## config.mk

```make
export PLATFORM = ihp-sg13g2
export DESIGN_NAME = alu_writeback
export DESIGN_NICKNAME = d
export VERILOG_FILES = /design/src/rtl/alu_pkg.sv /design/src/rtl/alu_regfile.sv /design/src/rtl/alu_writeback.sv
export SDC_FILE = /design/constraint.sdc
export NUM_CORES = 1
export LEC_CHECK = 0
export BUFFER_PORTS_ARGS = -buffer_cell sg13g2_buf_2
export CORE_MARGIN = 18
export CORE_UTILIZATION = 55
export CTS_CLUSTER_DIAMETER = 30
export DETAILED_ROUTE_END_ITERATION = 16
export MAX_ROUTING_LAYER = Metal4
export PLACE_DENSITY_LB_ADDON = 0.2
export SLEW_MARGIN = 10
export SYNTH_ARGS = -nofsm -noshare
export SYNTH_HDL_FRONTEND = slang
export SYNTH_SLANG_ARGS = --single-unit
export TNS_END_PERCENT = 100
```

## constraint.sdc

```tcl
create_clock -name clk -period 1.3 [get_ports clk]
set_input_delay 0.065 -clock clk [delete_from_list [all_inputs] [get_ports clk]]
set_output_delay 0.065 -clock clk [all_outputs]
set_load 0.02 [all_outputs]
```

## src/rtl/alu_pkg.sv

```systemverilog
// Shared ALU/writeback types: widths, opcodes and the pipeline packet carried by the P register.
package alu_pkg;

    localparam int unsigned DATA_W    = 8;
    localparam int unsigned OVF_W     = 2;
    localparam int unsigned OP_W      = 3;
    localparam int unsigned RF_ADDR_W = 3;
    localparam int unsigned CNT_W     = 16;

    localparam logic [OP_W-1:0] OP_AND = 3'b000;
    localparam logic [OP_W-1:0] OP_XOR = 3'b001;
    localparam logic [OP_W-1:0] OP_SHL = 3'b010;
    localparam logic [OP_W-1:0] OP_SHR = 3'b011;
    localparam logic [OP_W-1:0] OP_ADD = 3'b100;

    typedef struct packed {
        logic [RF_ADDR_W-1:0] dest;
        logic [DATA_W-1:0]    data;
        logic [OP_W-1:0]      op;
        logic [OVF_W-1:0]     ovf;
        logic                 zf;
    } wb_pkt_t;

endpackage

```

## src/rtl/alu_regfile.sv

```systemverilog
// Architectural register file: one synchronous write port, two combinational read ports,
// synchronous active-low clear of every entry.
module alu_regfile
    import alu_pkg::*;
#(
    parameter int unsigned ADDR_W = RF_ADDR_W
) (
    input  logic              clk,
    input  logic              rst_n,
    input  logic              we,
    input  logic [ADDR_W-1:0] waddr,
    input  logic [DATA_W-1:0] wdata,
    input  logic [ADDR_W-1:0] raddr_a,
    output logic [DATA_W-1:0] rdata_a,
    input  logic [ADDR_W-1:0] raddr_b,
    output logic [DATA_W-1:0] rdata_b
);

    localparam int unsigned NUM_REGS = 1 << ADDR_W;

    logic [DATA_W-1:0] mem [NUM_REGS];

    // Clear has priority so a result committing on the reset edge is dropped.
    always_ff @(posedge clk) begin
        if (!rst_n) begin
            for (int i = 0; i < int'(NUM_REGS); i++) begin
                mem[i] <= '0;
            end
        end else if (we) begin
            mem[waddr] <= wdata;
        end
    end

    assign rdata_a = mem[raddr_a];
    assign rdata_b = mem[raddr_b];

endmodule

```

## src/rtl/alu_writeback.sv

```systemverilog
// ALU writeback stage: one-cycle P holding register, register-file commit, add flags and retire count.
// Build option ALU_WB_BYPASS_EN forwards P to the read ports; otherwise reads of P's destination raise hazard.
module alu_writeback
    import alu_pkg::*;
#(
    parameter int unsigned ADDR_W = RF_ADDR_W
) (
    input  logic              clk,
    input  logic              rst_n,
    input  logic              wb_valid,
    input  logic [OP_W-1:0]   wb_op,
    input  logic [ADDR_W-1:0] wb_dest,
    input  logic [DATA_W-1:0] wb_data,
    input  logic [OVF_W-1:0]  wb_ovf,
    input  logic              wb_zf,
    input  logic              ra_en,
    input  logic              rb_en,
    input  logic [ADDR_W-1:0] ra_addr,
    input  logic [ADDR_W-1:0] rb_addr,
    output logic [DATA_W-1:0] ra_data,
    output logic [DATA_W-1:0] rb_data,
    output logic              hazard,
    output logic [OVF_W-1:0]  flag_ovf,
    output logic              flag_z,
    output logic              ovf_sticky,
    input  logic              flag_clr,
    output logic [CNT_W-1:0]  retire_cnt
);

    wb_pkt_t           wb_pkt;
    wb_pkt_t           p_q;
    logic              p_valid_q;
    logic [ADDR_W-1:0] p_dest;
    logic              commit_add;
    logic              ovf_set;
    logic [DATA_W-1:0] rf_a;
    logic [DATA_W-1:0] rf_b;

    always_comb begin
        wb_pkt      = '0;
        wb_pkt.dest = RF_ADDR_W'(wb_dest);
        wb_pkt.data = wb_data;
        wb_pkt.op   = wb_op;
        wb_pkt.ovf  = wb_ovf;
        wb_pkt.zf   = wb_zf;
    end

    assign p_dest     = ADDR_W'(p_q.dest);
    assign commit_add = p_valid_q && (p_q.op == OP_ADD);
    assign ovf_set    = commit_add && (|p_q.ovf);

    // Capture into P and commit the previous P on the same edge.
    always_ff @(posedge clk) begin
        if (!rst_n) begin
            p_valid_q  <= 1'b0;
            p_q        <= '0;
            flag_ovf   <= '0;
            flag_z     <= 1'b0;
            ovf_sticky <= 1'b0;
            retire_cnt <= '0;
        end else begin
            p_valid_q <= wb_valid;
            if (wb_valid) begin
                p_q <= wb_pkt;
            end
            if (p_valid_q) begin
                retire_cnt <= retire_cnt + CNT_W'(1);
            end
            if (commit_add) begin
                flag_ovf <= p_q.ovf;
                flag_z   <= p_q.zf;
            end
            // A committing overflow beats a simultaneous clear.
            if (ovf_set) begin
                ovf_sticky <= 1'b1;
            end else if (flag_clr) begin
                ovf_sticky <= 1'b0;
            end
        end
    end

    alu_regfile #(
        .ADDR_W (ADDR_W)
    ) u_regfile (
        .clk     (clk),
        .rst_n   (rst_n),
        .we      (p_valid_q),
        .waddr   (p_dest),
        .wdata   (p_q.data),
        .raddr_a (ra_addr),
        .rdata_a (rf_a),
        .raddr_b (rb_addr),
        .rdata_b (rf_b)
    );

`ifdef ALU_WB_BYPASS_EN
    logic unused_en;
    assign unused_en = ra_en ^ rb_en;

    assign ra_data = (p_valid_q && (p_dest == ra_addr)) ? p_q.data : rf_a;
    assign rb_data = (p_valid_q && (p_dest == rb_addr)) ? p_q.data : rf_b;
    assign hazard  = 1'b0;
`else
    assign ra_data = rf_a;
    assign rb_data = rf_b;
    assign hazard  = p_valid_q && ((ra_en && (p_dest == ra_addr)) ||
                                   (rb_en && (p_dest == rb_addr)));
`endif

endmodule

```

# After elaboration in Yosys (flattened, before gate mapping)
# Memory sizes are Yosys's and may differ from the RTL's.
# Cells that the tools add are included.
[word_totals]
reg_bits = 38
ram_bits = 64
input_bits = 29
out_inout_bits = 37
word_cells = 33
memories = 1
[op_classes]
n_addsub = 1
n_eq_ne = 3
n_mux = 9
n_reduce_logical = 9
[mem_list]
columns = ["name", "depth", "word_bits", "rd", "rd_clocked_by_memory_dff", "wr", "line_no", "rtl"]
rows = [
  ["u_regfile.mem", 8, 8, 2, 0, 8, "alu_regfile.sv:21", "logic [DATA_W-1:0] mem [NUM_REGS];"],
]
[op_table]
columns = ["op", "n"]
rows = [
  ["16-bit by 1-bit adder with 16-bit output (second input constant)", 1],
  ["8-bit 2-to-1 mux", 1],
  ["8-bit OR reduction", 1],
  ["1-bit 2-to-1 mux", 7],
  ["3-bit == test", 2],
  ["1-bit logical AND", 5],
  ["3-bit == test (second input constant)", 1],
  ["3-bit 2-to-1 mux", 1],
  ["2-bit nonzero test", 1],
  ["2-bit OR reduction", 1],
  ["1-bit logical OR", 1],
]

# Longest topological paths before layout
# Gate-level depths: netlist of run 1.
[logic_depth]
depth_word = 5
ltp_mapped = 6
mapped_depth_nobuf = 4

# Hierarchy
# From an unflattened synthesis of run 1, not the netlist that was laid out.
[hier_totals]
cells_unflattened = 472
area_unflattened_um2 = 10115.3
[modules_own_cells]
columns = ["mod", "n_inst", "cells_each", "area_each_um2", "seq_area_each_um2"]
rows = [
  ["alu_regfile", 1, 287, 6862.1, 3135.3],
  ["alu_writeback", 1, 185, 3253.2, 1861.6],
]

# Least setup slack after synthesis of run 1
# Ideal clock, no wire load.
[synth_timing]
kind = "register -> register"
from = "register retire_cnt[0]"
to = "register retire_cnt[12]"
setup_ns = 0.122
arrival_time_ns = 0.924
t_required_ns = 1.178
path_slack_ns = 0.254
stages_incl_launch_ff = 6
n_path_buf = 1
cell_sequence = "dfrbpq_1 -> nand4_1 -> buf_4 -> nor3_2 -> and3_1 -> mux2_1"
[synth_between]
elab_chain_len = 1
[synth_rtl]
columns = ["element", "line_no", "rtl"]
rows = [
  ["start: declaration", "alu_writeback.sv:27", "output logic [CNT_W-1:0] retire_cnt"],
  ["start signal: assignment", "alu_writeback.sv:67", "retire_cnt <= retire_cnt + CNT_W'(1);"],
  ["16-bit by 1-bit adder with 16-bit output", "alu_writeback.sv:67", ""],
]
# Every way passes these cells.
# A chain may end at the register's enable or synchronous reset.

# Worst setup path after layout of run 1
[layout_timing]
from = "register p_q, in the netlist p_dest[0]"
to = "output port hazard"
[layout_between]
elab_chain_len = 4
elab_cells_between_ends = 6
classes_between = "eq/ne (2); reduce/logical (4)"
[layout_rtl]
columns = ["element", "line_no", "rtl"]
rows = [
  ["start: declaration", "alu_writeback.sv:31", "wb_pkt_t p_q;"],
  ["start signal: assignment", "alu_writeback.sv:64", "p_q <= wb_pkt;"],
  ["3-bit == test (on tied branches)", "alu_writeback.sv:106, alu_writeback.sv:107", ""],
  ["1-bit logical AND (on tied branches)", "alu_writeback.sv:106, alu_writeback.sv:107", ""],
  ["1-bit logical OR *", "alu_writeback.sv:106", "assign hazard = p_valid_q && ((ra_en && (p_dest == ra_addr)) ||"],
  ["1-bit logical AND *", "alu_writeback.sv:106", ""],
  ["end: declaration", "alu_writeback.sv:22", "output logic hazard,"],
]
# Every way passes the cells marked *; elsewhere a longest branch is shown, timed or not.

==> results_dict.tcl, run 1 <==
set metrics [dict create \
    status "finished with violations" \
    violations "max-fanout violations" \
    grt_max_degree 17 \
    antenna_found_initial 0 \
    instances_no_fill 773 \
    sw_frac_of_total 0.155 \
    die_x_um 171 \
    area_growth_pct 20.6 \
    cp-end-kind "output port" \
    fillCellCount 877 \
    synth_seq_area_share 0.497 \
    die_h_um 171 \
    worst_hold_slack_ps 13.3 \
    rows 35 \
    rr_endpoint "u_regfile.mem[5][6]" \
    post-dp-hpwl_mm 14.6 \
    required_ps 1240 \
    final_antenna_net_count 0 \
    die_area_um2 29300 \
    yosys_warnings 1 \
    wl_per_cell_um 23.7 \
    synth_cell_types 27 \
    clock_latency_ps 330 \
    fin_ws_ps 77.6 \
    syn_inst 541 \
    worstHoldEndpoint "p_q[5]" \
    pwr-share-seq 0.666 \
    placed_cell_area_um2 11300 \
    cts_buffer_depth 2 \
    drive_gt1_frac 0.133 \
    cp_num_buf_inv 1 \
    htree_levels 4 \
    worst_r2r_startpoint "p_dest[0]" \
    crit_path_start_kind "flip-flop" \
    cts_root_buffer "buf_4" \
    taps 0 \
    portBuffers 65 \
    hold_path_depth 3 \
    syn_area_um2 10100 \
    drv_fanout 1 \
    place_ws_ps 175 \
    vias 4260 \
    cts_buffers 17 \
    maxSlewViolCount 0 \
    cp_max_fo 8 \
    drc 0 \
    r2r_setup_slack_ps 190 \
    slowest_delay_ps 290 \
    setup_viol 0 \
    fmax_mhz 818 \
    gp_congestion 0.615 \
    worst_slew_pin_slew_ps 275 \
    power_frac_clock 0.267 \
    p_sw_mw 1.00 \
    hp-start "wb_valid" \
    fin_crit_sh 0.940 \
    first_pass_iters 4 \
    pwr-share-comb 0.067 \
    core_um2 17800 \
    drt_iter0_drc 183 \
    io_pins 66 \
    slew_headroom 0.890 \
    ys_seq_elements 102 \
    cts_sinks 102 \
    leakagePower_nw 416 \
    antenna-diode-count 0 \
    final-hold-violation-count 0 \
    avgSynthCellArea_um2 18.6 \
    drt_wl_total_mm 18.4 \
    rr_worst_depth 6 \
    worstSetupPathType "reg2out" \
    peakVddDrop_mv 6.03 \
    power_mw 6.47 \
    cp-startpoint "p_dest[0]" \
    p_per_area_nw_per_um2 534 \
    first_global_vias 4613 \
    grt_pass1_wl_mm 29.6 \
    cp.arrival_ps 1160 \
    intPower_mw 5.47 \
    critical_path.cell_chain "xnor2_1 -> nand4_1 -> a21oi_2 -> buf_2" \
    cp_slowest_cell "dfrbpq_1" \
    skew_ps 3.99 \
    max_cap_viol_count 0 \
    cpLargestDelayFamily "flip-flops" \
    final_cell_area_um2 12100 \
    grt_use_total 0.121 \
    min_path_type "in2reg" \
    dp_cells 722 \
    fin_crit_ps 1220 \
    cts_tree "done" \
    path_clk_slew_ps 40 \
    grt-ovfl-total 0 \
    nNetsFinal 794 \
    initial_core_util 0.563 \
    vias_per_cell 5.51 \
]
==> cell usage after synthesis, drive strengths merged <==
master  instances  area [um2]
and3            2        25.4
xnor2          17         247
nand2b         20         187
mux4           32        1220
inv             6        32.7
mux2           19         345
a21oi          22         200
dfrbpq        102        5000
nor4            3        43.5
xor2            2        29.0
nor3           10         142
and2            4        36.3
buf            47         544
tiehi           1        7.26
nor2           21         160
nand2         158        1150
nand4           5        54.4
nand3           5        45.4
o21ai          65         590
==> per-stage QoR <==
step,utilization,TNS (ps)
finish,0.680,0
global route,0.680,-16.4
CTS,0.678,0
detailed placement,0.634,0
global placement,0.634,0
floorplan,-,0
==> cells by family (layout without fill, tap and decap cells) <==
logic type                count (synthesis)  count (layout)  share of synthesized area
AOI/OAI and AO/OA                        87              87                     0.0785
xor gates and xnor gates                 19              19                     0.0274
buffers and inverters                    53             184                     0.0574
DFF                                     102             102                      0.497
muxes                                    51              51                      0.156
other                                     1             102                   0.000722
and+or+nand+nor                         228             228                      0.183
==> sequential cells by signal, indices dropped and copies added (netlist names) <==
name	count
retire_cnt	16
p_dest	3
p_valid_q	1
flag_z	1
u_regfile.mem	64
p_q	14
flag_ovf	2
ovf_sticky	1
==> worst max path at each step <==
stage                          endpoint  cells past startpoint
floorplan                retire_cnt[12]                      5
global placement    u_regfile.mem[5][6]                      7
detailed placement  u_regfile.mem[7][5]                      7
CTS                              hazard                      5
global route                     hazard                      4
finish                           hazard                      4
==> placed cells by master (no fill, tap or decap) <==
cell type	Yosys	routed
dfrbpq_2	0	1
buf_4	11	4
nand4_1	5	5
buf_1	24	58
and3_1	2	2
nor2_1	19	19
nand3_1	5	5
mux4_1	32	32
nand2_2	1	1
xnor2_1	17	17
nor3_1	3	3
nand2_1	157	157
mux2_1	19	19
dfrbpq_1	102	101
dlygate4sd3_1	0	21
a21oi_2	0	1
buf_8	7	16
tiehi	1	102
and2_1	4	4
nand2b_1	19	19
nand2b_2	1	1
buf_2	5	69
nor4_1	2	2
nor2_2	2	2
nor4_2	1	1
xor2_1	2	2
o21ai_1	65	65
inv_1	6	16
nor3_2	7	7
a21oi_1	22	21
==> area by class of cell <==
type	count	area [um2]	share of cell area
clock buffer	17	392	0.0323
clock inverter	10	54.4	0.00449
inverter	6	32.7	0.00269
multi-input combinational	385	4480	0.369
sequential	102	5000	0.412
tie	102	740	0.0610
timing repair buffer	151	1430	0.118
==> what timing repair did <==
action                                 4_1_cts  5_1_grt
endpoints found under the hold margin       18        0
hold buffers                                21        0
pin swaps                                    0        1
gates resized for setup                      1        2
setup buffers                                0        4
setup endpoints to repair                    1        1
cloned                                       0        0
==> worst min-delay path: cells and delay by family <==
family	cells	cell delay, ps
buf+inv	1	90
simple gates	1	90
compound gates	1	60
==> metal layers <==
layer / wire [um] / global-route usage / up-vias
Metal1: - / - / 2302
Metal2: 9710 / 0.216 / 1888
Metal3: 8210 / 0.141 / 70
Metal4: 438 / 0.000467 / 0
Metal5: 0 / - / -
==> power groups by stage <==
stage                     combinational, mW  clock [mW]  sequential (mW)
after floorplan                       0.308           0             4.35
after global placement                0.377           0             4.36
after detailed placement              0.383           0             4.36
after CTS                             0.420        1.77             4.31
after global routing                  0.468        1.89             4.31
final                                 0.433        1.73             4.31
Power figures use the tool's default switching activity.
==> run 2: changes to the inputs <==
--- a/config.mk
+++ b/config.mk
@@ -8,7 +8,7 @@
 export BUFFER_PORTS_ARGS = -buffer_cell sg13g2_buf_2
 export CORE_MARGIN = 18
 export CORE_UTILIZATION = 55
-export CTS_CLUSTER_DIAMETER = 30
+export CTS_CLUSTER_DIAMETER = 200
 export DETAILED_ROUTE_END_ITERATION = 16
 export MAX_ROUTING_LAYER = Metal4
 export PLACE_DENSITY_LB_ADDON = 0.2
==> constraint.sdc (replaced) <==
create_clock -name clk -period 1.6 [get_ports clk]
set_input_delay 0.08 -clock clk [delete_from_list [all_inputs] [get_ports clk]]
set_output_delay 0.08 -clock clk [all_outputs]
set_load 0.02 [all_outputs]
==> results_dict.tcl, run 2 (same netlist as run 1, synthesis figures left out) <==
set metrics [dict create \
    fin_crit_sh 0.835 \
    rr_worst_depth 5 \
    nNetsFinal 788 \
    drv_fanout 1 \
    status "finished with violations" \
    fin_ws_ps 264 \
    cts_resized 0 \
    instances_no_fill 767 \
    grt-ovfl-total 0 \
    worst_hold_slack_ps 50.1 \
    leakagePower_nw 419 \
    clock_latency_ps 340 \
    initial_core_util 0.563 \
    cp-end-kind "output port" \
    cp-startpoint "p_dest[1]" \
    top_regs "u_regfile.mem: 64 flops, retire_cnt: 16 flops, p_q: 14 flops" \
    post-route-util 0.676 \
    skew_ps 3.66 \
    rows 35 \
    final_antenna_net_count 0 \
    dr_wl_metal4_um 420 \
    setup_viol 0 \
    metal2_length_mm 9.62 \
    worst_slew_pin_slew_ps 311 \
    post-dp-hpwl_mm 14.4 \
    vias 4214 \
    fmax_mhz 748 \
    largest_reg_flops 64 \
    grt_pass1_wl_mm 29.1 \
    dp_cells 718 \
    rsz0062_at_grt "no" \
    vias_per_cell 5.49 \
    layout_common_cells "nand2_1, dfrbpq_1, tiehi" \
    peakVddDrop_mv 3.11 \
    postCtsSetupRepairBufs 0 \
    required_ps 1520 \
    rr_endpoint "retire_cnt[9]" \
    taps 0 \
    antenna-diode-count 0 \
    cts_buffers 17 \
    cts_sinks 102 \
    worst_r2r_startpoint "p_valid_q" \
    cp.arrival_ps 1260 \
    wl_per_cell_um 23.6 \
    max_cap_viol_count 0 \
    portBuffers 65 \
    r2r_setup_slack_ps 360 \
    path_clk_slew_ps 40 \
    antenna_found_initial 0 \
    drt_wl_total_mm 18.1 \
    drc 0 \
    first_pass_iters 4 \
    place_ws_ps 370 \
    grt_use_total 0.121 \
    die_x_um 171 \
    io_pins 66 \
    cts_tree "done" \
    slew_headroom 0.876 \
    core_um2 17800 \
    cts_buffer_depth 2 \
    cts_root_buffer "buf_4" \
    violations "max-fanout violations" \
    maxSlewViolCount 0 \
    multi_input_area_um2 4470 \
    htree_levels 4 \
    wl_metal3_mm 8.08 \
    drive_gt1_frac 0.128 \
    regMostFlops "u_regfile.mem" \
    fillCellCount 876 \
    regArea_um2 5000 \
    cp_max_fo 8 \
    first_global_vias 4570 \
    grt_max_degree 17 \
    min_path_type "in2reg" \
    fin_tns_setup_ps 0 \
    hp-start "wb_valid" \
    crit_path_start_kind "flip-flop" \
    area_growth_pct 20.0 \
    die_area_um2 29300 \
    fin_crit_ps 1340 \
    p_per_area_nw_per_um2 434 \
    worstSetupPathType "reg2out" \
    final-hold-violation-count 0 \
    die_h_um 171 \
    drt_iter0_drc 208 \
    gp_congestion 0.614 \
    layout_commonest_cell "nand2_1" \
    crit_end "hazard" \
]
run 2: worst min-delay path by stage:
stage,to,slack (ps),cells after the start
after CTS,p_q[5],40,4
after global placement,p_q[0],250,3
after floorplan,p_q[0],190,2
after global routing,p_q[5],50,4
final,p_q[5],50,4
after detailed placement,p_q[12],260,3
run 2: where the power goes:
part           switching, mW  total [mW]  internal [mW]
registers             0.0191        3.50           3.49
clock network          0.614        1.39          0.774
logic                  0.161       0.345          0.184
run 2: metrics by stage:
| step | total power [mW] | area (um2) |
|---|---|---|
| floorplan | 3.78 | 10800 |
| global placement | 3.84 | 11300 |
| finish | 5.24 | 12100 |
| global route | 5.40 | 12100 |
| detailed placement | 3.85 | 11300 |
| CTS | 5.27 | 12100 |
run 2: critical path, cell delays in order (launching register included):
cell and delay, ps:
dfrbpq_1 190, buf_1 210, xnor2_1 140, nand4_1 130, a21oi_1 130, buf_2 130
run 2: repair_timing:
action | CTS | global route
endpoints found under the hold margin | 19 | 0
hold buffers | 22 | 0
endpoints found under the setup margin | 0 | 0
run 2: layout make-up:
cell class | count | area share
clock buffer | 17 | 0.0325
sequential | 102 | 0.414
inverter | 6 | 0.00271
clock inverter | 10 | 0.00451
timing repair buffer | 145 | 0.114
multi-input combinational | 385 | 0.371
tie | 102 | 0.0614
run 2: metal layers:
metal / share of wire / track usage / vias to the layer above
Metal4: 0.023 / 0.00140 / 0
Metal3: 0.45 / 0.139 / 60
Metal1: - / - / 2292
Metal2: 0.53 / 0.218 / 1862
Metal5: 0 / - / -
